The PDK used here is ASAP7 with modified .lib files: the timing, capacitance and power values were changed, while the .lef, .gds and wire RC files are unchanged. All results below are for the modified .lib, and differ from what the original PDK gives.

File: config.mk
export PLATFORM = asap7
export DESIGN_NAME = resource_arbiter
export DESIGN_NICKNAME = d
export VERILOG_FILES = /design/src/rtl/resource_arb_pkg.sv /design/src/rtl/rr_picker.sv /design/src/rtl/resource_arbiter.sv
export SDC_FILE = /design/constraint.sdc
export NUM_CORES = 1
export LEC_CHECK = 0
export ABC_CLOCK_PERIOD_IN_PS = 295
export BUFFER_PORTS_ARGS = -buffer_cell BUFx2_ASAP7_75t_R
export CORE_MARGIN = 1.5
export CORE_UTILIZATION = 45
export CORNER = TC
export DETAILED_ROUTE_END_ITERATION = 10
export PLACE_DENSITY = 0.77
export REMOVE_ABC_BUFFERS = 1
export SYNTH_ARGS = -nofsm -noshare
export SYNTH_HDL_FRONTEND = slang
export SYNTH_SLANG_ARGS = --single-unit
export TC_NLDM_LIB_FILES = /design/modified/asap7sc7p5t_AO_RVT_TT_nldm_211120.lib /design/modified/asap7sc7p5t_INVBUF_RVT_TT_nldm_220122.lib /design/modified/asap7sc7p5t_OA_RVT_TT_nldm_211120.lib /design/modified/asap7sc7p5t_SIMPLE_RVT_TT_nldm_211120.lib /design/modified/asap7sc7p5t_SEQ_RVT_TT_nldm_220123.lib
export TNS_END_PERCENT = 10
File: constraint.sdc
# times in ps, capacitances in fF
create_clock -name clk -period 295 [get_ports clk]
set_input_delay 88.5 -clock clk [delete_from_list [all_inputs] [get_ports clk]]
set_output_delay 88.5 -clock clk [all_outputs]
set_load 0.5 [all_outputs]
File: src/rtl/resource_arb_pkg.sv
// Shared defaults and helpers for the round-robin resource arbiter.
package resource_arb_pkg;
  localparam int MAX_REQ     = 8;
  localparam int NUM_REQ_DEF = 4;
  localparam int DATA_W_DEF  = 32;
  localparam int RES_LAT_DEF = 2;
  localparam int TAG_W_DEF   = $clog2(NUM_REQ_DEF);

  function automatic logic [MAX_REQ-1:0] onehot(input logic [2:0] idx);
    onehot = '0;
    onehot[idx] = 1'b1;
  endfunction
endpackage

File: src/rtl/rr_picker.sv
// Combinational round-robin scan: first eligible index at or after ptr, wrapping.
module rr_picker
  import resource_arb_pkg::*;
#(
  parameter int NUM_REQ = NUM_REQ_DEF,
  parameter int TAG_W   = TAG_W_DEF
) (
  input  logic [NUM_REQ-1:0] elig,
  input  logic [TAG_W-1:0]   ptr,
  output logic               found,
  output logic [TAG_W-1:0]   win_idx,
  output logic [NUM_REQ-1:0] win_oh
);
  int               j;
  logic [TAG_W-1:0] idx;

  always_comb begin
    found   = 1'b0;
    win_idx = '0;
    j       = 0;
    idx     = '0;
    for (int k = 0; k < NUM_REQ; k++) begin
      // explicit wrap so non-power-of-2 requester counts stay in range
      j = int'(ptr) + k;
      if (j >= NUM_REQ) j = j - NUM_REQ;
      idx = TAG_W'(j);
      if (!found && elig[idx]) begin
        found   = 1'b1;
        win_idx = idx;
      end
    end
    win_oh = found ? NUM_REQ'(onehot(3'(win_idx))) : '0;
  end
endmodule

File: src/rtl/resource_arbiter.sv
// Round-robin arbiter in front of a fixed-latency shared resource; results are
// routed back to the issuing requester through a tag shift register.
module resource_arbiter
  import resource_arb_pkg::*;
#(
  parameter int NUM_REQ = NUM_REQ_DEF,
  parameter int DATA_W  = DATA_W_DEF,
  parameter int RES_LAT = RES_LAT_DEF
) (
  input  logic                      clk,
  input  logic                      reset,
  input  logic [NUM_REQ-1:0]        req,
  input  logic [NUM_REQ*DATA_W-1:0] req_data,
  output logic [NUM_REQ-1:0]        grant,
  output logic [DATA_W-1:0]         res_in,
  output logic                      res_in_valid,
  input  logic [DATA_W-1:0]         res_out,
  output logic [DATA_W-1:0]         rsp_data,
  output logic [NUM_REQ-1:0]        rsp_valid
);
  localparam int TAG_W = $clog2(NUM_REQ);

  logic [TAG_W-1:0]             ptr, win_idx, res_tag;
  logic                         found;
  logic [NUM_REQ-1:0]           elig, win_oh, tail_oh;
  logic [RES_LAT:1]             vld_pipe;
  logic [RES_LAT:1][TAG_W-1:0]  tag_pipe;

  // a requester granted this cycle is masked so a held req can't win twice in a row
  assign elig    = req & ~grant;
  assign tail_oh = NUM_REQ'(onehot(3'(tag_pipe[RES_LAT])));

  rr_picker #(.NUM_REQ(NUM_REQ), .TAG_W(TAG_W)) u_pick (
    .elig    (elig),
    .ptr     (ptr),
    .found   (found),
    .win_idx (win_idx),
    .win_oh  (win_oh)
  );

  always_ff @(posedge clk or negedge reset) begin
    if (!reset) begin
      grant        <= '0;
      res_in       <= '0;
      res_in_valid <= 1'b0;
      res_tag      <= '0;
      ptr          <= '0;
      vld_pipe     <= '0;
      tag_pipe     <= '0;
      rsp_data     <= '0;
      rsp_valid    <= '0;
    end else begin
      if (found) begin
        grant        <= win_oh;
        res_in       <= req_data[win_idx*DATA_W +: DATA_W];
        res_in_valid <= 1'b1;
        res_tag      <= win_idx;
        ptr          <= (win_idx == TAG_W'(NUM_REQ-1)) ? '0 : win_idx + 1'b1;
      end else begin
        grant        <= '0;
        res_in_valid <= 1'b0;
      end
      // stage 1 lines up with the cycle after res_in_valid; tail lines up with res_out
      vld_pipe[1] <= res_in_valid;
      tag_pipe[1] <= res_tag;
      for (int s = 2; s <= RES_LAT; s++) begin
        vld_pipe[s] <= vld_pipe[s-1];
        tag_pipe[s] <= tag_pipe[s-1];
      end
      if (vld_pipe[RES_LAT]) begin
        rsp_data  <= res_out;
        rsp_valid <= tail_oh;
      end else begin
        rsp_valid <= '0;
      end
    end
  end
endmodule

File: asap7_excerpts/config.mk
# Some lines of asap7/config.mk
# The design's config.mk overrides what is set with ?=.
export DONT_USE_CELLS          = *x1p*_ASAP7* *xp*_ASAP7*
export DONT_USE_CELLS          += SDF* ICG*
export IO_PLACER_H             ?= M4
export IO_PLACER_V             ?= M5
export PLACE_DENSITY ?= 0.60
export MIN_ROUTING_LAYER       ?= M2
export MIN_CLK_ROUTING_LAYER   ?= M4
export MAX_ROUTING_LAYER       ?= M7
File: asap7_excerpts/tech.lef
# Some lines of asap7/lef/asap7_tech_1x_201209.lef
LAYER M2
  TYPE ROUTING ;
  DIRECTION HORIZONTAL ;
  WIDTH 0.018 ;
  PITCH 0.045 0.036 ;
END M2
LAYER M3
  TYPE ROUTING ;
  DIRECTION VERTICAL ;
  PITCH 0.036 ;
  WIDTH 0.018 ;
END M3
LAYER M4
  TYPE ROUTING ;
  DIRECTION HORIZONTAL ;
  PITCH 0.048 ;
  WIDTH 0.024 ;
END M4
LAYER M5
  TYPE ROUTING ;
  DIRECTION VERTICAL ;
  PITCH 0.048 ;
  WIDTH 0.024 ;
END M5
LAYER M6
  TYPE ROUTING ;
  DIRECTION HORIZONTAL ;
  PITCH 0.064 ;
  WIDTH 0.032 ;
END M6
LAYER M7
  TYPE ROUTING ;
  DIRECTION VERTICAL ;
  PITCH 0.064 ;
  WIDTH 0.032 ;
  TYPE ROUTING ;
  DIRECTION VERTICAL ;
END M7
# Some lines of asap7/lef/asap7sc7p5t_28_R_1x_220121a.lef
SITE asap7sc7p5t
  CLASS CORE ;
  SIZE 0.054 BY 0.270 ;
END asap7sc7p5t
File: asap7_excerpts/setRC.tcl
# Some lines of asap7/setRC.tcl
# kohm/um and fF/um, for estimates until the routed wires are extracted.
set_layer_rc -layer M2 -resistance 4.62311E-02 -capacitance 1.84542E-01
set_layer_rc -layer M3 -resistance 3.63251E-02 -capacitance 1.53955E-01
set_layer_rc -layer M4 -resistance 2.03083E-02 -capacitance 1.89434E-01
set_layer_rc -layer M5 -resistance 1.93005E-02 -capacitance 1.71593E-01
set_layer_rc -layer M6 -resistance 1.18619E-02 -capacitance 1.76146E-01
set_layer_rc -layer M7 -resistance 1.25311E-02 -capacitance 1.47030E-01
set_wire_rc -signal -resistance 3.23151E-02 -capacitance 1.73323E-01
set_wire_rc -clock -resistance 5.13971E-02 -capacitance 1.44549E-01
File: asap7_excerpts/modified/cells.lib
/* modified .lib: these are not the original PDK's values */
/* Excerpt of the modified library that the flow read. Cells: for some kinds of gate, the type with
   the most instances after synthesis (run 1). It also covers part of the worst setup path after
   synthesis (run 1). Delay tables are given for some arcs of that path, cut to the rows and columns
   near its slews and loads. Of an arc's conditions, only those that set its delay on the path are
   kept. The other tables are samples, cut to their first index points. Units and nominal
   conditions, the same in each file, are given once. Everything else is left out. */
/* /design/modified/asap7sc7p5t_AO_RVT_TT_nldm_211120.lib (modified) */
library (asap7sc7p5t_AO_RVT_TT_nldm_211120) {
  delay_model : table_lookup;
  capacitive_load_unit (1,ff);
  leakage_power_unit : "1pW";
  time_unit : "1ps";
  voltage_unit : "1V";
  nom_voltage : 0.7;
  lu_table_template (delay_template_7x7_x1) {
    variable_1 : input_net_transition;
    variable_2 : total_output_net_capacitance;
  }
  power_lut_template (power_template_7x7_x1) {
    variable_1 : input_transition_time;
    variable_2 : total_output_net_capacitance;
  }
  cell (AO21x1_ASAP7_75t_R) {
    area : 0.08748;
    leakage_power () {
      value : 115.266;
    }
    pin (Y) {
      direction : output;
      function : "(A1 * A2) + (B)";
      max_capacitance : 46.08;
      internal_power () {
        related_pin : "B";
        when : "(!A1 * !A2)";
        rise_power (power_template_7x7_x1) {
          index_1 ("5, 10");
          index_2 ("0.72, 1.44");
          values ( \
            "0.138469, 0.144023", \
            "0.132769, 0.13801" \
          );
        }
      }
    }
    pin (A1) {
      direction : input;
      capacitance : 0.745074;
    }
    pin (A2) {
      direction : input;
      capacitance : 0.763827;
    }
    pin (B) {
      direction : input;
      capacitance : 0.764788;
    }
  }
  cell (AO31x2_ASAP7_75t_R) {
    area : 0.23328;
    pin (Y) {
      direction : output;
      function : "(A1 * A2 * A3) + (B)";
      max_capacitance : 92.16;
      timing () {
        related_pin : "B";
        timing_sense : positive_unate;
        timing_type : combinational;
        when : "(A1 * A2 * !A3)";
        cell_rise (delay_template_7x7_x1) {
          index_1 ("5, 10, 20");
          index_2 ("2.88, 5.76, 11.52");
          values ( \
            "17.9335, 22.345, 30.2645", \
            "18.9047, 23.2841, 31.1938", \
            "21.0921, 25.5211, 33.4295" \
          );
        }
      }
    }
    pin (A1) {
      direction : input;
      capacitance : 1.48413;
    }
    pin (A2) {
      direction : input;
      capacitance : 1.38146;
    }
    pin (A3) {
      direction : input;
      capacitance : 1.36767;
    }
    pin (B) {
      direction : input;
      capacitance : 1.22178;
    }
  }
}
/* /design/modified/asap7sc7p5t_INVBUF_RVT_TT_nldm_220122.lib (modified) */
library (asap7sc7p5t_INVBUF_RVT_TT_nldm_211120) {
  lu_table_template (delay_template_7x7_x1) {
    variable_1 : input_net_transition;
    variable_2 : total_output_net_capacitance;
  }
  cell (BUFx2_ASAP7_75t_R) {
    area : 0.0729;
    leakage_power () {
      value : 193.725;
    }
    pin (Y) {
      direction : output;
      function : "A";
      max_capacitance : 92.16;
    }
    pin (A) {
      direction : input;
      capacitance : 0.641135;
    }
  }
  cell (BUFx6f_ASAP7_75t_R) {
    area : 0.1458;
    pin (Y) {
      direction : output;
      function : "A";
      max_capacitance : 184.32;
      timing () {
        related_pin : "A";
        timing_sense : positive_unate;
        timing_type : combinational;
        cell_rise (delay_template_7x7_x1) {
          index_1 ("20, 40, 80");
          index_2 ("5.76, 11.52");
          values ( \
            "13.722, 16.3513", \
            "16.8582, 19.5165", \
            "21.1445, 23.849" \
          );
        }
      }
    }
    pin (A) {
      direction : input;
      capacitance : 1.44344;
    }
  }
  cell (INVx1_ASAP7_75t_R) {
    area : 0.04374;
    leakage_power () {
      value : 73.1571;
    }
    pin (Y) {
      direction : output;
      function : "!A";
      max_capacitance : 46.08;
      timing () {
        related_pin : "A";
        timing_sense : negative_unate;
        timing_type : combinational;
        cell_rise (delay_template_7x7_x1) {
          index_1 ("5, 10, 20");
          index_2 ("0.72, 1.44, 2.88");
          values ( \
            "5.59479, 7.97141, 12.6162", \
            "7.04648, 9.40888, 14.0234", \
            "9.39049, 12.3676, 17.1433" \
          );
        }
      }
    }
    pin (A) {
      direction : input;
      capacitance : 0.545537;
    }
  }
}
/* /design/modified/asap7sc7p5t_OA_RVT_TT_nldm_211120.lib (modified) */
library (asap7sc7p5t_OA_RVT_TT_nldm_211120) {
  lu_table_template (delay_template_7x7_x1) {
    variable_1 : input_net_transition;
    variable_2 : total_output_net_capacitance;
  }
  cell (OA22x2_ASAP7_75t_R) {
    area : 0.1458;
    leakage_power () {
      value : 332.049;
    }
    pin (Y) {
      direction : output;
      function : "(A1 * B1) + (A1 * B2) + (A2 * B1) + (A2 * B2)";
      max_capacitance : 92.16;
      timing () {
        related_pin : "B1";
        timing_sense : positive_unate;
        timing_type : combinational;
        when : "(A1 * !A2 * !B2)";
        cell_rise (delay_template_7x7_x1) {
          index_1 ("5, 10");
          index_2 ("1.44, 2.88, 5.76");
          values ( \
            "15.4385, 17.9926, 22.4056", \
            "16.3176, 18.8646, 23.2953" \
          );
        }
      }
    }
    pin (A1) {
      direction : input;
      capacitance : 0.733295;
    }
    pin (A2) {
      direction : input;
      capacitance : 0.785056;
    }
    pin (B1) {
      direction : input;
      capacitance : 0.670204;
    }
    pin (B2) {
      direction : input;
      capacitance : 0.743243;
    }
  }
}
/* /design/modified/asap7sc7p5t_SIMPLE_RVT_TT_nldm_211120.lib (modified) */
library (asap7sc7p5t_SIMPLE_RVT_TT_nldm_211120) {
  lu_table_template (delay_template_7x7_x1) {
    variable_1 : input_net_transition;
    variable_2 : total_output_net_capacitance;
  }
  power_lut_template (power_template_7x7_x1) {
    variable_1 : input_transition_time;
    variable_2 : total_output_net_capacitance;
  }
  cell (AND2x2_ASAP7_75t_R) {
    area : 0.08748;
    leakage_power () {
      value : 268.117;
    }
    pin (Y) {
      direction : output;
      function : "(A * B)";
      max_capacitance : 92.16;
    }
    pin (A) {
      direction : input;
      capacitance : 0.560658;
    }
    pin (B) {
      direction : input;
      capacitance : 0.610534;
    }
  }
  cell (AND3x1_ASAP7_75t_R) {
    area : 0.08748;
    pin (Y) {
      direction : output;
      function : "(A * B * C)";
      max_capacitance : 46.08;
      timing () {
        related_pin : "C";
        timing_sense : positive_unate;
        timing_type : combinational;
        cell_rise (delay_template_7x7_x1) {
          index_1 ("10, 20");
          index_2 ("0.72, 1.44");
          values ( \
            "21.856, 25.224", \
            "23.4322, 26.7915" \
          );
        }
      }
    }
    pin (A) {
      direction : input;
      capacitance : 0.684116;
    }
    pin (B) {
      direction : input;
      capacitance : 0.641497;
    }
    pin (C) {
      direction : input;
      capacitance : 0.640656;
    }
  }
  cell (AND4x2_ASAP7_75t_R) {
    area : 0.11664;
    pin (Y) {
      direction : output;
      function : "(A * B * C * D)";
      max_capacitance : 92.16;
      timing () {
        related_pin : "D";
        timing_sense : positive_unate;
        timing_type : combinational;
        cell_rise (delay_template_7x7_x1) {
          index_1 ("5, 10");
          index_2 ("1.44, 2.88, 5.76");
          values ( \
            "32.2655, 36.5202, 43.418", \
            "33.1176, 37.3738, 44.2733" \
          );
        }
      }
    }
    pin (A) {
      direction : input;
      capacitance : 0.689158;
    }
    pin (B) {
      direction : input;
      capacitance : 0.63934;
    }
    pin (C) {
      direction : input;
      capacitance : 0.636472;
    }
    pin (D) {
      direction : input;
      capacitance : 0.656347;
    }
  }
  cell (NAND2x1_ASAP7_75t_R) {
    area : 0.08748;
    leakage_power () {
      value : 145.977;
    }
    pin (Y) {
      direction : output;
      function : "(!A) + (!B)";
      max_capacitance : 46.08;
      timing () {
        related_pin : "A";
        timing_sense : negative_unate;
        timing_type : combinational;
        cell_rise (delay_template_7x7_x1) {
          index_1 ("5, 10, 20");
          index_2 ("0.72, 1.44");
          values ( \
            "9.54693, 12.274", \
            "11.1251, 13.9417", \
            "14.4906, 17.2541" \
          );
        }
      }
      internal_power () {
        related_pin : "B";
        rise_power (power_template_7x7_x1) {
          index_1 ("5, 10, 20");
          index_2 ("0.72, 1.44, 2.88");
          values ( \
            "0.31411, 0.326605, 0.336725", \
            "0.301753, 0.311542, 0.322866", \
            "0.289528, 0.296977, 0.30826" \
          );
        }
      }
    }
    pin (A) {
      direction : input;
      capacitance : 0.940674;
    }
    pin (B) {
      direction : input;
      capacitance : 0.940814;
    }
  }
  cell (NOR2x2_ASAP7_75t_R) {
    area : 0.1458;
    leakage_power () {
      value : 310.198;
    }
    pin (Y) {
      direction : output;
      function : "(!A * !B)";
      max_capacitance : 92.16;
      timing () {
        related_pin : "A";
        timing_sense : negative_unate;
        timing_type : combinational;
        cell_rise (delay_template_7x7_x1) {
          index_1 ("5, 10");
          index_2 ("1.44, 2.88");
          values ( \
            "9.70747, 12.6848", \
            "11.2599, 14.2564" \
          );
        }
      }
    }
    pin (A) {
      direction : input;
      capacitance : 2.02733;
    }
    pin (B) {
      direction : input;
      capacitance : 2.15337;
    }
  }
  cell (OR2x2_ASAP7_75t_R) {
    area : 0.08748;
    leakage_power () {
      value : 297.368;
    }
    pin (Y) {
      direction : output;
      function : "(A) + (B)";
      max_capacitance : 92.16;
      timing () {
        related_pin : "A";
        timing_sense : positive_unate;
        timing_type : combinational;
        cell_rise (delay_template_7x7_x1) {
          index_1 ("5, 10, 20");
          index_2 ("1.44, 2.88");
          values ( \
            "18.5032, 21.8771", \
            "20.2675, 23.6573", \
            "23.6351, 26.9812" \
          );
        }
      }
    }
    pin (A) {
      direction : input;
      capacitance : 0.567523;
    }
    pin (B) {
      direction : input;
      capacitance : 0.583256;
    }
  }
  cell (OR3x2_ASAP7_75t_R) {
    area : 0.10206;
    pin (Y) {
      direction : output;
      function : "(A) + (B) + (C)";
      max_capacitance : 92.16;
      timing () {
        related_pin : "B";
        timing_sense : positive_unate;
        timing_type : combinational;
        cell_rise (delay_template_7x7_x1) {
          index_1 ("10, 20");
          index_2 ("5.76, 11.52, 23.04");
          values ( \
            "26.5865, 38.0256, 60.6774", \
            "29.8271, 41.2763, 63.9421" \
          );
        }
      }
    }
    pin (A) {
      direction : input;
      capacitance : 0.662435;
    }
    pin (B) {
      direction : input;
      capacitance : 0.617245;
    }
    pin (C) {
      direction : input;
      capacitance : 0.650126;
    }
  }
  cell (TIEHIx1_ASAP7_75t_R) {
    area : 0.04374;
    leakage_power () {
      value : 1.44677;
    }
    pin (H) {
      direction : output;
      function : "1";
    }
  }
}
/* /design/modified/asap7sc7p5t_SEQ_RVT_TT_nldm_220123.lib (modified) */
library (asap7sc7p5t_SEQ_RVT_TT_nldm_220123) {
  lu_table_template (delay_template_7x7) {
    variable_1 : input_net_transition;
    variable_2 : total_output_net_capacitance;
  }
  power_lut_template (passive_power_template_7x1) {
    variable_1 : input_transition_time;
  }
  cell (DFFASRHQNx1_ASAP7_75t_R) {
    area : 0.37908;
    leakage_power () {
      value : 271.242;
    }
    pin (QN) {
      direction : output;
      function : "IQN";
      max_capacitance : 46.08;
      timing () {
        related_pin : "CLK";
        timing_sense : non_unate;
        timing_type : rising_edge;
        cell_rise (delay_template_7x7) {
          index_1 ("5, 10");
          index_2 ("0.72, 1.44, 2.88");
          values ( \
            "37.9516, 41.7897, 48.1012", \
            "39.2279, 43.0647, 49.3805" \
          );
        }
      }
    }
    pin (CLK) {
      direction : input;
      capacitance : 0.55085;
      internal_power () {
        when : "(!D * !RESETN * !SETN * !QN)";
        rise_power (passive_power_template_7x1) {
          index_1 ("5, 10");
          values ( \
            "0.477955, 0.472753" \
          );
        }
      }
    }
    pin (D) {
      direction : input;
      capacitance : 0.668398;
    }
    pin (RESETN) {
      direction : input;
      capacitance : 0.88035;
    }
    pin (SETN) {
      direction : input;
      capacitance : 1.28455;
    }
    ff (IQN,IQNN) {
      clear : "!SETN";
      clocked_on : "CLK";
      next_state : "!D";
      preset : "!RESETN";
    }
  }
}
The following results are with the modified .lib, not the original.
# After elaboration in Yosys (flattened, before gate mapping)

Cells that the tools add are included.

Flip-flop bits (word level): 83
Bits in read-only memories: 0
Word-level logic and storage cells: 70
Memories: 0
Output and inout bits: 73
Bits in latches: 0
Input port bits: 166
Memory bits (writable): 0

Shifts and indexed selects: 1
Eq/ne operators: 1
Multiplexer cells: 28
Add/subtract/negate cells: 8
Magnitude comparators: 12
Bitwise logic cells: 2
$mul: 0
Reduce and logical (&&, ||, !) cells: 8
Div/mod/pow operators: 0

Operators by type and width:

| cell                                                                          | number |
|---|---|
| 128-bit by 8-bit variable part select with 32-bit output                      | 1 |
| 2-bit two-way mux                                                             | 9 |
| 2-bit by 3-bit less-than comparator with 1-bit output (second input constant) | 4 |
| 1-bit two-way mux                                                             | 11 |
| 3-bit >= comparator (second input constant)                                   | 3 |
| 1-bit binary-select mux with 2-bit select                                     | 4 |
| 2-bit by 4-bit less-than comparator with 1-bit output (second input constant) | 2 |
| 4-bit two-way mux                                                             | 2 |
| 2-bit by 1-bit subtractor with 2-bit output (second input constant)           | 4 |
| 2-bit by 2-bit adder with 3-bit output (second input constant)                | 2 |
| 1-bit logical AND                                                             | 5 |
| 4-bit bitwise AND                                                             | 1 |
| 1-bit demux with 2-bit select                                                 | 2 |
| 2-bit by 1-bit >= comparator with 1-bit output (second input constant)        | 2 |
| 4-bit NOT                                                                     | 1 |
| 2-bit by 1-bit adder with 3-bit output (second input constant)                | 1 |
| 2-bit by 3-bit >= comparator with 1-bit output (second input constant)        | 1 |
| 1-bit zero test                                                               | 3 |
| 2-bit by 1-bit adder with 2-bit output (second input constant)                | 1 |
| 2-bit equality test (second input constant)                                   | 1 |

# Logic depth before layout (Yosys ltp)

Gate-level depths: netlist (run 1).

Depth after elaboration: 19
Depth in mapped cells: 8
Depth with buffers taken out: 6

# Modules after synthesis

Synthesis (run 1) repeated with hierarchy kept, for this count alone.

Cell total of the unflattened synthesis: 491
Area, all modules: 68.307 µm²

By module, submodules not included:

| module           | seq. area each (µm²) | area an instance (µm²) | cells an instance | times used |
|---|---|---|---|---|
| resource_arbiter | 31.464               | 65.464                 | 460               | 1 |
| rr_picker        | 0.000                | 2.843                  | 31                | 1 |

# Worst setup path after synthesis (run 1)

Ideal clock, no wire load.

Path type: in2reg
From: input port req[0]
To: register res_in[10]
Setup time: 13.6 ps
Data arrival time: 245.1 ps
Data required time: 281.4 ps
Cell stages on the path: 7
Path buffers: 1
Setup slack: 36.3 ps
Cell sequence: AND4x2 -> AO31x2 -> OR3x2 -> BUFx6f -> AND3x1 -> OR2x2 -> OA22x2

Word-level cells in the longest chain between the ends: 14
Elaborated cells on any way between the ends: 24
Classes of those cells: 1 x shift; 16 x mux; 1 x bitwise; 6 x reduce/logical

RTL lines:

| element                                                  | RTL line               | RTL |
|---|---|---|
| start, declared                                          | resource_arbiter.sv:12 | `input logic [NUM_REQ-1:0] req,` |
| 4-bit bitwise AND (*)                                    | resource_arbiter.sv:30 | `assign elig = req & ~grant;` |
| 1-bit binary-select mux with 2-bit select                | rr_picker.sv:27        | `if (!found && elig[idx]) begin` |
| 1-bit two-way mux (not written as such)                  | rr_picker.sv:27        |  |
| 1-bit two-way mux                                        | rr_picker.sv:27        |  |
| 1-bit zero test                                          | rr_picker.sv:27        |  |
| 1-bit logical AND                                        | rr_picker.sv:27        |  |
| 1-bit two-way mux                                        | rr_picker.sv:27        |  |
| 1-bit zero test                                          | rr_picker.sv:27        |  |
| 1-bit logical AND                                        | rr_picker.sv:27        |  |
| 1-bit two-way mux                                        | rr_picker.sv:27        |  |
| 1-bit zero test                                          | rr_picker.sv:27        |  |
| 1-bit logical AND                                        | rr_picker.sv:27        |  |
| 2-bit two-way mux                                        | rr_picker.sv:27        |  |
| 128-bit by 8-bit variable part select with 32-bit output | resource_arbiter.sv:55 | `res_in <= req_data[win_idx*DATA_W +: DATA_W];` |
| end signal, assigned                                     | resource_arbiter.sv:55 |  |
| end, declared                                            | resource_arbiter.sv:15 | `output logic [DATA_W-1:0] res_in,` |

Every way passes the cells marked *; elsewhere a longest branch is shown, timed or not. The select of a mux whose other input is x is not followed.
A chain may end at the register's enable or synchronous reset.

# Worst setup path after layout (run 1)

From: input port req[1]
To: register res_in[11]

Same word-level chain as after synthesis.

# The excerpt's cells in the synthesized netlist (run 1)

Instances and area:

| cell type        | number | area (µm²) |
|---|---|---|
| INVx1            | 84     | 3.674 |
| DFFASRHQNx1      | 83     | 31.464 |
| AO21x1           | 56     | 4.899 |
| NAND2x1          | 45     | 3.937 |
| AND2x2           | 36     | 3.149 |
| AND3x1           | 28     | 2.449 |
| BUFx2            | 17     | 1.239 |
| OA22x2           | 11     | 1.604 |
| OR2x2            | 11     | 0.962 |
| BUFx6f           | 3      | 0.437 |
| NOR2x2           | 2      | 0.292 |
| AND4x2           | 2      | 0.233 |
| AO31x2           | 1      | 0.233 |
| OR3x2            | 1      | 0.102 |
| TIEHIx1          | 1      | 0.044 |
| other types (16) | 77     | 11.737 |
| total            | 458    | 66.456 |

# Cell delays on the worst setup path before layout (run 1)

Ideal clock, no wire load.

Path type: in2reg
Input arrival: 88.5 ps

Arcs:

| cell type | pins    | transitions  | input slew (ps) | load (fF) | arc delay (ps) | output arrival (ps) |
|---|---|---|---|---|---|---|
| AND4x2    | D to Y  | rise to rise | 0.0             | 2.38      | 34.2           | 122.7 |
| AO31x2    | B to Y  | rise to rise | 19.2            | 3.23      | 21.5           | 144.2 |
| OR3x2     | B to Y  | rise to rise | 13.7            | 6.80      | 29.9           | 174.0 |
| BUFx6f    | A to Y  | rise to rise | 32.8            | 8.13      | 16.8           | 190.8 |
| AND3x1    | C to Y  | rise to rise | 10.4            | 0.55      | 21.1           | 212.0 |
| OR2x2     | A to Y  | rise to rise | 10.3            | 0.67      | 18.6           | 230.5 |
| OA22x2    | B1 to Y | rise to rise | 7.8             | 0.67      | 14.6           | 245.1 |

Data arrival time: 245.1 ps
Data required time: 281.4 ps
Setup slack: 36.3 ps

The following results are with the modified .lib, not the original.
==> out/metrics.sh, run 1 <==
GPL.FINAL_WEIGHTED_CONGESTION=0.592
CTS_HOLD_BUF=0
TOTAL_NON_FILLER_CELL_AREA_IN_THE_FINISHED_LAYOUT_UM2=91.2
PLACED_AREA_UM2=89.9
RR_WORST_DEPTH=5
FP-ROW-COUNT=44
WORST_SETUP_PATH_ENDPOINT='res_in[11]'
GLOBALROUTEOVERFLOWTOTAL=0
DETAILEDROUTE.FIRSTITERATIONVIOLATIONS=140
SYNTH.MOST_COMMON_CELL='INVx1_ASAP7_75t_R'
OUTCOME='complete, no violations'
FLOORPLAN.INITIALDENSITY_PCT=46.2
FP.DIEH_UM=15.2
MAXCAPVIOLATIONS=0
SYNTH-COMPOUND-AREA-SHARE_PCT=24.9
FINAL_LAYOUT_SIZE_SUFFIX_GT1_SHARE_PCT=44.0
SETUP_VIOL=0
SYNTH-ASYNC-RESET-RATIO_PCT=100
CTS.REPAIR.RESIZED=0
SYNTHADDERAREAFRAC_PCT=0
MIN_PERIOD_PS=264
CTS_SINKS=83
CLOCKROOTBUFFER='BUFx4_ASAP7_75t_R'
POST_SYNTH.CELL_AREA_AVG_UM2=0.145
NETLIST_AREA_UM2=66.5
CLOCK_BUFFERS_CREATED_BY_TRITONCTS=9
DRT-VIAS-PER-INSTANCE=6.43
GRT_MAX_DEGREE=51
YOSYS.AREA_SHARE.SIMPLE_PCT=18.2
DATA_ARRIVAL_TIME_OF_THE_WORST_PATH_PS=289
DESIGN.CORE.AREA_UM2=144
POST-CTS-SETUP-BUFFERS=0
RSZ0062_AT_GRT='no'
H-TREE-DEPTH=3
CELL_TAKING_THE_MOST_AREA_AFTER_SYNTHESIS='DFFASRHQNx1_ASAP7_75t_R'
GRT_USAGE_PCT=9.41
REG2REG_SLACK_PS=33
SYNTHESIS.INSTANCES=458
TIMING_WORST_SLEW_PIN_VALUE_PS=192
IO-PIN-COUNT=239
AVERAGE_WIRE_PER_STANDARD_CELL_UM=2.06
SYN_TO_FINAL_GROWTH_PCT=37.2
CRITICAL_PATH.REG2REG.ENDPOINT='res_in[11]'
LEAKAGE_POWER_uW=0.0789
PLACE.PORT_BUFFERS=238
CLOCK_TREE.BUFFER_DEPTH=2
WORST_SKEW_PAIR.LATE_LATENCY_PS=39
TIMING.CRITICAL_PATH.FANOUT_MAX=50
WORSTHOLDSTART='tag_pipe[1]'
SYNTH_COMB_AREA_LEADER='compound AO/OA/AOI/OAI gates'
SYNTHTOPCELLSBYCOUNT='INVx1_ASAP7_75t_R (84), DFFASRHQNx1_ASAP7_75t_R (83), AO21x1_ASAP7_75t_R (56)'
PEAK_SUPPLY_DROP_mV=6.60
YOSYSWARNINGS=1
LAYOUT.FILLER_CELLS=795
POWER_PER_UNIT_OF_STANDARD_CELL_AREA_nW_PER_UM2=27300
WORST_SETUP_PATH_STARTPOINT='req[1]'
HOLD_PATH_CLASS='reg -> reg'
FINAL-MAX-SLEW-VIOLATION-COUNT=0
DR.PASS1.ITERS=3
WIRE_LENGTH_OF_THE_FIRST_GLOBAL_ROUTING_PASS_MM=2.77
HEADROOM_TO_THE_MAX_SLEW_LIMIT_PCT=40.0
R2R-START='grant[0]'
TOTAL_DETAILED_ROUTING_WIRELENGTH_MM=1.80
SYNTH_SEQUENTIAL_AREA_RATIO_PCT=47.3
SYNTH_LARGEST_TYPE_AREA_FRACTION_PCT=47.3
POST_DETAIL_PLACE_HPWL_MM=1.48
CRIT_PATH_START_KIND='input port'
VIA_COUNT=5607
WORSTPATHREQUIRED_PS=319
CRITPATHCAPTURETYPE='flop'
VIA_COUNT_OF_THE_FIRST_GLOBAL_ROUTING_PASS=5470
ROUTE.ANTENNA.REMAINING_NETS=0
CLOCK_SKEW_PS=2.70
ANTENNA_CELLS=0
FINAL_HOLD_VIOL_COUNT=0
ROUTE.DETAILED.DRC=0
NETLIST_TOP_CELLS_AREA='DFFASRHQNx1_ASAP7_75t_R (47%), AO21x1_ASAP7_75t_R (7.4%), AOI221x1_ASAP7_75t_R (6.5%)'
CLK_PIN_SLEW_PS=16
FIN_NETS=947
DPL.CELL_COUNT=858
FINAL_CELL_COUNT_NO_FILL=872
SYNTH.FF_LATCH_COUNT=83
DIE_WIDTH_UM=15.2
FMAX_MHz=3780
DOMINANTREGCELLSYNTH='DFFASRHQNx1_ASAP7_75t_R'
SYNTHDISTINCTLIBCELLS=31
DESIGN.DIE.AREA_UM2=230
TIMING.SETUP.CRITICAL_PATH_CLASS='in -> reg'
FINALCRITPERIODSHARE_PCT=89.6
CTS_TREE='built'
PARITY_GATE_SHARE_OF_THE_SYNTHESIZED_AREA_COUNTING_XOR_AND_XNOR_CELLS_PCT=0
through the flow:
step | total power, uW | TNS [ps] | util [%] | worst slack [ps] | hold WS [ps]
6_report | 2490 | 0 | 63.4 | 30.8 | 32.0
3_3_place_gp | 2270 | 0 | 62.6 | 6.36 | 34.3
4_1_cts | 2500 | 0 | 63.4 | 45.8 | 32.1
2_1_floorplan | 1860 | -7775 | - | -266 | 34.0
5_1_grt | 2560 | 0 | 63.4 | 39.2 | 33.2
3_5_place_dp | 2290 | 0 | 62.6 | 5.70 | 34.7
cell families after synthesis:
family | after synthesis
DFF | 83
and+or+nand+nor | 132
other | 1
buffers and inverters | 115
AOI/OAI and AO/OA | 127
layer usage:
layer | track usage (%) | routed length, um
M7 | 0 | 0
M6 | 0 | 0
M5 | 3.76 | 108
M4 | 7.21 | 330
M3 | 16.4 | 736
M2 | 19.4 | 621
worst max-delay path: stages:
cell and delay, ps:
BUFx2_ASAP7_75t_R 11, NAND2x1_ASAP7_75t_R 13, BUFx3_ASAP7_75t_R 15, AND4x1_ASAP7_75t_R 32, BUFx10_ASAP7_75t_R 18, AOI221x1_ASAP7_75t_R 36
AOI22x1_ASAP7_75t_R 14
how the worst min path moves through the flow:
stage	end	slack [ps]	cells after the start
finish	tag_pipe[3]	32	1
global route	tag_pipe[3]	33	1
CTS	tag_pipe[3]	32	1
detailed placement	tag_pipe[3]	35	1
global placement	tag_pipe[2]	34	1
floorplan	tag_pipe[2]	34	1
flip-flops by register name, indices dropped and copies added (netlist names):
signal / flops
res_tag: 2
ptr: 2
res_in: 32
rsp_data: 32
tag_pipe: 4
vld_pipe: 2
rsp_valid: 4
res_in_valid: 1
grant: 4
power breakdown:
part	total [uW]	switching, uW	internal (uW)	leakage (uW)
logic	1280	556	726	0.0631
registers	991	80.5	910	0.0138
clock network	217	119	98.3	0.00200
total	2490	755	1730	0.0789
area by class of cell:
class	instances	area [um^2]	share of cell area, %
clock inverter	5	0.335	0.368
clock buffer	9	0.919	1.01
tie	83	3.63	3.98
multi-input combinational	259	28.6	31.4
sequential	83	31.5	34.5
tap	88	2.57	2.81
inverter	85	3.73	4.09
timing repair buffer	260	19.9	21.8
layout by cell type, fill, tap and decap left out, types with 11 or more instances in the layout:
cell / Yosys / layout
AND2x2_ASAP7_75t_R: 36 / 36
DFFASRHQNx1_ASAP7_75t_R: 83 / 83
OR2x2_ASAP7_75t_R: 11 / 11
AND3x1_ASAP7_75t_R: 28 / 28
AOI221x1_ASAP7_75t_R: 21 / 21
AO21x1_ASAP7_75t_R: 56 / 56
NAND2x1_ASAP7_75t_R: 45 / 45
INVx1_ASAP7_75t_R: 84 / 86
TIEHIx1_ASAP7_75t_R: 1 / 83
BUFx3_ASAP7_75t_R: 8 / 12
AOI22x1_ASAP7_75t_R: 21 / 21
BUFx2_ASAP7_75t_R: 17 / 238
OA22x2_ASAP7_75t_R: 11 / 11
Power figures use the tool's default switching activity.
==> run 2: changes to the inputs <==
--- a/config.mk
+++ b/config.mk
@@ -7,7 +7,7 @@
 export LEC_CHECK = 0
 export ABC_CLOCK_PERIOD_IN_PS = 295
 export BUFFER_PORTS_ARGS = -buffer_cell BUFx2_ASAP7_75t_R
-export CORE_MARGIN = 1.5
+export CORE_MARGIN = 1.2
 export CORE_UTILIZATION = 45
 export CORNER = TC
 export DETAILED_ROUTE_END_ITERATION = 10
The following results are with the modified .lib, not the original.
==> out/metrics.sh, run 2 (same netlist as run 1, synthesis figures left out) <==
PLACED_AREA_UM2=89.6
REPORT.POWER.TOTAL_uW=2560
SWITCHING_SHARE_PCT=30.0
CTS_TREE='built'
GPL.FINAL_WEIGHTED_CONGESTION=0.564
CLOCK_POWER_SHARE_PCT=12.1
DESIGN.CORE.AREA_UM2=144
CLOCK_SKEW_PS=3.48
FIN_HOLD_WS_PS=32.2
FLOORPLAN.INITIALDENSITY_PCT=46.2
CLOCK_BUFFERS_CREATED_BY_TRITONCTS=9
TOTAL_DETAILED_ROUTING_WIRELENGTH_MM=1.75
LAYOUT.FILLER_CELLS=760
ROUTE.ANTENNA.REMAINING_NETS=0
AVERAGE_WIRE_PER_STANDARD_CELL_UM=2.01
POST_DETAIL_PLACE_HPWL_MM=1.41
PLACE.PORT_BUFFERS=238
FINAL_HOLD_VIOL_COUNT=0
WORST_SKEW_PAIR.LATE_LATENCY_PS=41
CLOCKROOTBUFFER='BUFx4_ASAP7_75t_R'
MAXCAPVIOLATIONS=0
TIMING.SETUP.CRITICAL_PATH_CLASS='reg -> reg'
WIRE_LENGTH_OF_THE_FIRST_GLOBAL_ROUTING_PASS_MM=2.65
WORSTHOLDSTART='tag_pipe[0]'
DATA_ARRIVAL_TIME_OF_THE_WORST_PATH_PS=278
GLOBALROUTEOVERFLOWTOTAL=0
FINALSETUPTNS_PS=0
POWER_FRAC_COMB_PCT=49.3
ANTENNA_CELLS=0
CRITICAL_PATH.REG2REG.ENDPOINT='res_in[17]'
FINAL-MAX-SLEW-VIOLATION-COUNT=0
TIMING_WORST_SLEW_PIN_VALUE_PS=128
R2R-START='ptr[0]'
HOLD_PATH_END='tag_pipe[2]'
RR_WORST_DEPTH=7
GRT_USAGE_PCT=9.85
POST-CTS-SETUP-BUFFERS=0
POWER_SWITCHING_uW=768
CTS_SINKS=83
DIE_WIDTH_UM=14.6
TOTAL_NON_FILLER_CELL_AREA_IN_THE_FINISHED_LAYOUT_UM2=91.8
LAYOUT_COMMON_CELLS='BUFx2_ASAP7_75t_R (238), INVx1_ASAP7_75t_R (84), DFFASRHQNx1_ASAP7_75t_R (83), TIEHIx1_ASAP7_75t_R (83), AO21x1_ASAP7_75t_R (56)'
CRIT_PATH_START_KIND='flop'
CTS_HOLD_BUF=0
DETAILEDROUTE.FIRSTITERATIONVIOLATIONS=159
RSZ0062_AT_GRT='no'
IO-PIN-COUNT=239
H-TREE-DEPTH=3
GRT_MAX_DEGREE=44
DRT-VIAS-PER-INSTANCE=6.39
FINAL_LAYOUT_SIZE_SUFFIX_GT1_SHARE_PCT=44.1
DESIGN.DIE.AREA_UM2=212
FIN_NETS=943
NUMBER_OF_INSTANCES_ON_THE_WORST_HOLD_PATH=1
FMAX_MHz=3980
CTS.REPAIR.RESIZED=0
SETUP_VIOL=0
WORST_SETUP_PATH_STARTPOINT='ptr[0]'
P_INT_uW=1800
WORSTPATHREQUIRED_PS=322
POWER_FRAC_SEQ_PCT=38.6
CRIT_PATH_CELL_TRACE='AND4x2, AO31x2, OR3x2, BUFx6f, AND3x1, OR2x2, OA22x2'
MAX_STAGE_DELAY_PS=61
MIN_PERIOD_PS=251
CRITPATHCAPTURETYPE='flop'
CP_SLOWEST_CELL='DFFASRHQNx1_ASAP7_75t_R'
FP.DIEH_UM=14.6
ROUTE.DETAILED.DRC=0
OUTCOME='complete, no violations'
HOLD_PATH_CLASS='reg -> reg'
FP-ROW-COUNT=44
DR.PASS1.ITERS=2
CLOCK_TREE.BUFFER_DEPTH=2
TIMING.CRITICAL_PATH.FANOUT_MAX=24
PEAK_SUPPLY_DROP_mV=8.56
SYN_TO_FINAL_GROWTH_PCT=38.2
LEAKAGE_POWER_uW=0.0799
CLK_PIN_SLEW_PS=18
VIA_COUNT_OF_THE_FIRST_GLOBAL_ROUTING_PASS=5319
POWER_PER_UNIT_OF_STANDARD_CELL_AREA_nW_PER_UM2=27900
FINALCRITPERIODSHARE_PCT=85.1
VIA_COUNT=5562
LAYOUT.CELLS.MOST_COMMON='BUFx2_ASAP7_75t_R'
HEADROOM_TO_THE_MAX_SLEW_LIMIT_PCT=59.9
REG2REG_SLACK_PS=44
TOP_REGS='res_in (32), rsp_data (32)'
==> run 2: final cells by class <==
class	instances	area, um^2	share of cell area (%)
Multi-Input combinational cell	259	28.6	31.2
Clock buffer	11	1.56	1.70
Sequential cell	83	31.5	34.3
Tie cell	83	3.63	3.95
Clock inverter	5	0.627	0.683
Timing Repair Buffer	256	19.6	21.4
Inverter	85	3.73	4.07
Tap cell	88	2.57	2.79
==> run 2: how the worst max path moves through the flow <==
stage                             to  slack (ps)
after global routing      res_in[17]          37
final                     res_in[17]          44
after global placement     res_in[1]          16
after detailed placement   res_in[1]          13
after CTS                 res_in[17]          48
after floorplan             grant[0]        -266
==> run 2: worst max-delay path: cells and delay by family (launching register included) <==
kind | cells | cell delay (ps)
DFF | 1 | 61
and+or+nand+nor | 4 | 114
AOI/OAI and AO/OA | 2 | 37
buffers and inverters | 1 | 18
==> run 2: power groups by stage <==
stage                     Clock (uW)  Combinational (uW)  Sequential (uW)
after floorplan                    0                 862             1000
after global placement             0                1250             1000
after detailed placement           0                1270             1000
after CTS                        315                1270              990
after global routing             324                1310              995
final                            311                1260              989
==> run 2: routing by layer <==
layer / track usage, % / part of all wire (%) / wire length, um
M2: 20.9 / 35 / 613
M3: 17.2 / 42 / 727
M5: 3.81 / 5.3 / 93
M7: 0 / 0 / 0
M4: 7.07 / 18 / 314
M6: 0 / 0 / 0
==> run 2: through the flow <==
step / utilization, % / std cells / setup slack [ps]
6_report: 63.9 / 870 / 44.0
5_1_grt: 63.9 / 870 / 37.5
4_1_cts: 63.9 / 870 / 48.2
3_5_place_dp: 62.4 / 854 / 13.1
3_3_place_gp: 62.4 / 854 / 15.6
2_1_floorplan: - / 510 / -266
==> run 3: changes to the inputs <==
--- a/config.mk
+++ b/config.mk
@@ -7,12 +7,10 @@
 export LEC_CHECK = 0
 export ABC_CLOCK_PERIOD_IN_PS = 295
 export BUFFER_PORTS_ARGS = -buffer_cell BUFx2_ASAP7_75t_R
-export CORE_MARGIN = 1.2
 export CORE_UTILIZATION = 45
 export CORNER = TC
 export DETAILED_ROUTE_END_ITERATION = 10
 export PLACE_DENSITY = 0.77
-export REMOVE_ABC_BUFFERS = 1
 export SYNTH_ARGS = -nofsm -noshare
 export SYNTH_HDL_FRONTEND = slang
 export SYNTH_SLANG_ARGS = --single-unit
The following results are with the modified .lib, not the original.
==> out/metrics.sh, run 3 (same netlist as run 1, synthesis figures left out) <==
OUTCOME='complete, no violations'
MAXCAPVIOLATIONS=0
FIN_NETS=941
DESIGN.DIE.AREA_UM2=200
CRITPATHCAPTURETYPE='flop'
LAYOUT.CELLS.MOST_COMMON='BUFx2_ASAP7_75t_R'
H-TREE-DEPTH=3
POWER_PER_UNIT_OF_STANDARD_CELL_AREA_nW_PER_UM2=27100
PLACE.PORT_BUFFERS=238
DIE_WIDTH_UM=14.2
PEAK_SUPPLY_DROP_mV=8.25
TIMING_WORST_SLEW_PIN_VALUE_PS=102
GRT_USAGE_PCT=10.0
CLOCK_BUFFERS_CREATED_BY_TRITONCTS=9
FP.DIEH_UM=14.2
FINAL-MAX-SLEW-VIOLATION-COUNT=0
TOTAL_NON_FILLER_CELL_AREA_IN_THE_FINISHED_LAYOUT_UM2=90.6
SYN_TO_FINAL_GROWTH_PCT=36.4
ROUTE.ANTENNA.REMAINING_NETS=0
POST_DETAIL_PLACE_HPWL_MM=1.31
RR_WORST_DEPTH=8
WORST_SKEW_PAIR.LATE_LATENCY_PS=40
ROUTE.DETAILED.DRC=0
WORSTPATHREQUIRED_PS=329
PLACED_AREA_UM2=89.2
DESIGN.CORE.AREA_UM2=144
WORST_SETUP_PATH_STARTPOINT='ptr[0]'
R2R-START='ptr[0]'
HEADROOM_TO_THE_MAX_SLEW_LIMIT_PCT=68.1
GPL.FINAL_WEIGHTED_CONGESTION=0.568
DETAILEDROUTE.FIRSTITERATIONVIOLATIONS=138
FINAL_LAYOUT_SIZE_SUFFIX_GT1_SHARE_PCT=43.9
DATA_ARRIVAL_TIME_OF_THE_WORST_PATH_PS=288
WIRE_LENGTH_OF_THE_FIRST_GLOBAL_ROUTING_PASS_MM=2.56
CTS_HOLD_BUF=0
FP-ROW-COUNT=44
MIN_PERIOD_PS=254
CTS.REPAIR.RESIZED=0
CRIT_PATH_START_KIND='flop'
FINALCRITPERIODSHARE_PCT=86.2
SETUP_VIOL=0
CLK_PIN_SLEW_PS=17
LEAKAGE_POWER_uW=0.0774
DR.PASS1.ITERS=4
VIA_COUNT_OF_THE_FIRST_GLOBAL_ROUTING_PASS=5485
LAYOUT_COMMON_CELLS='BUFx2_ASAP7_75t_R (238), INVx1_ASAP7_75t_R (84), DFFASRHQNx1_ASAP7_75t_R (83), TIEHIx1_ASAP7_75t_R (83), AO21x1_ASAP7_75t_R (56)'
GLOBALROUTEOVERFLOWTOTAL=0
TOP_REGS='res_in (32), rsp_data (32)'
FINAL_HOLD_VIOL_COUNT=0
CLOCK_TREE.BUFFER_DEPTH=2
CTS_SINKS=83
VIA_COUNT=5464
DRT-VIAS-PER-INSTANCE=6.30
WORSTHOLDSTART='tag_pipe[0]'
FINALSETUPTNS_PS=0
NUMBER_OF_INSTANCES_ON_THE_WORST_HOLD_PATH=1
CLOCKROOTBUFFER='BUFx4_ASAP7_75t_R'
HOLD_PATH_CLASS='reg -> reg'
CRITICAL_PATH.REG2REG.ENDPOINT='res_in[18]'
CTS_TREE='built'
ANTENNA_CELLS=0
TIMING.SETUP.CRITICAL_PATH_CLASS='reg -> reg'
TOTAL_DETAILED_ROUTING_WIRELENGTH_MM=1.61
FMAX_MHz=3930
FLOORPLAN.INITIALDENSITY_PCT=46.2
GRT_MAX_DEGREE=44
CLOCK_SKEW_PS=3.38
TIMING.CRITICAL_PATH.FANOUT_MAX=21
RSZ0062_AT_GRT='no'
IO-PIN-COUNT=239
REG2REG_SLACK_PS=41
POST-CTS-SETUP-BUFFERS=0
HOLD_PATH_END='tag_pipe[2]'
AVERAGE_WIRE_PER_STANDARD_CELL_UM=1.86
-- run 3: through the flow --
stage               setup WS [ps]  utilization [%]  power, uW  hold slack, ps  cells
global placement             14.3             62.1       2230            34.3    852
finish                       40.8             63.1       2460            32.9    867
CTS                          44.2             63.1       2470            32.9    867
floorplan                    36.3                -       1940            34.0    540
detailed placement           10.6             62.1       2250            34.3    852
global route                 39.4             63.1       2530            33.1    867
-- run 3: routing by layer --
metal  up-vias  track usage (%)  wire [um]
M1        2079                -          -
M2        2788             21.2        512
M3         472             18.0        704
M4         123             5.46        265
M5           2             5.30        125
M6           0                0          0
M7           -                0          0
-- run 3: critical path: stages, from the launching register on --
cell	delay, ps
DFFASRHQNx1_ASAP7_75t_R	61
AND4x2_ASAP7_75t_R	43
AO31x2_ASAP7_75t_R	22
NOR3x2_ASAP7_75t_R	23
BUFx6f_ASAP7_75t_R	18
BUFx3_ASAP7_75t_R	23
NAND2x1_ASAP7_75t_R	19
AO21x1_ASAP7_75t_R	16
AOI22x1_ASAP7_75t_R	7
-- run 3: area by class of cell --
cell class              instances  area [um^2]
flip-flops and latches         83         31.5
repair buffers                254         19.2
tie cells                      83         3.63
fillers                       775         53.1
well taps                      88         2.57
clock inverters                 6        0.481
inverters                      85         3.73
multi-input cells             259         28.6
clock buffers                   9        0.919
-- run 3: worst max-delay path by stage --
stage	end	depth (start not counted)
global route	res_in[22]	8
detailed placement	res_in[17]	8
global placement	res_in[12]	8
floorplan	res_in[10]	7
CTS	res_in[17]	7
finish	res_in[18]	8
-- run 3: power breakdown --
group          internal, uW  switching [uW]
Combinational           697             541
Clock                   102             127
Sequential              910            80.1
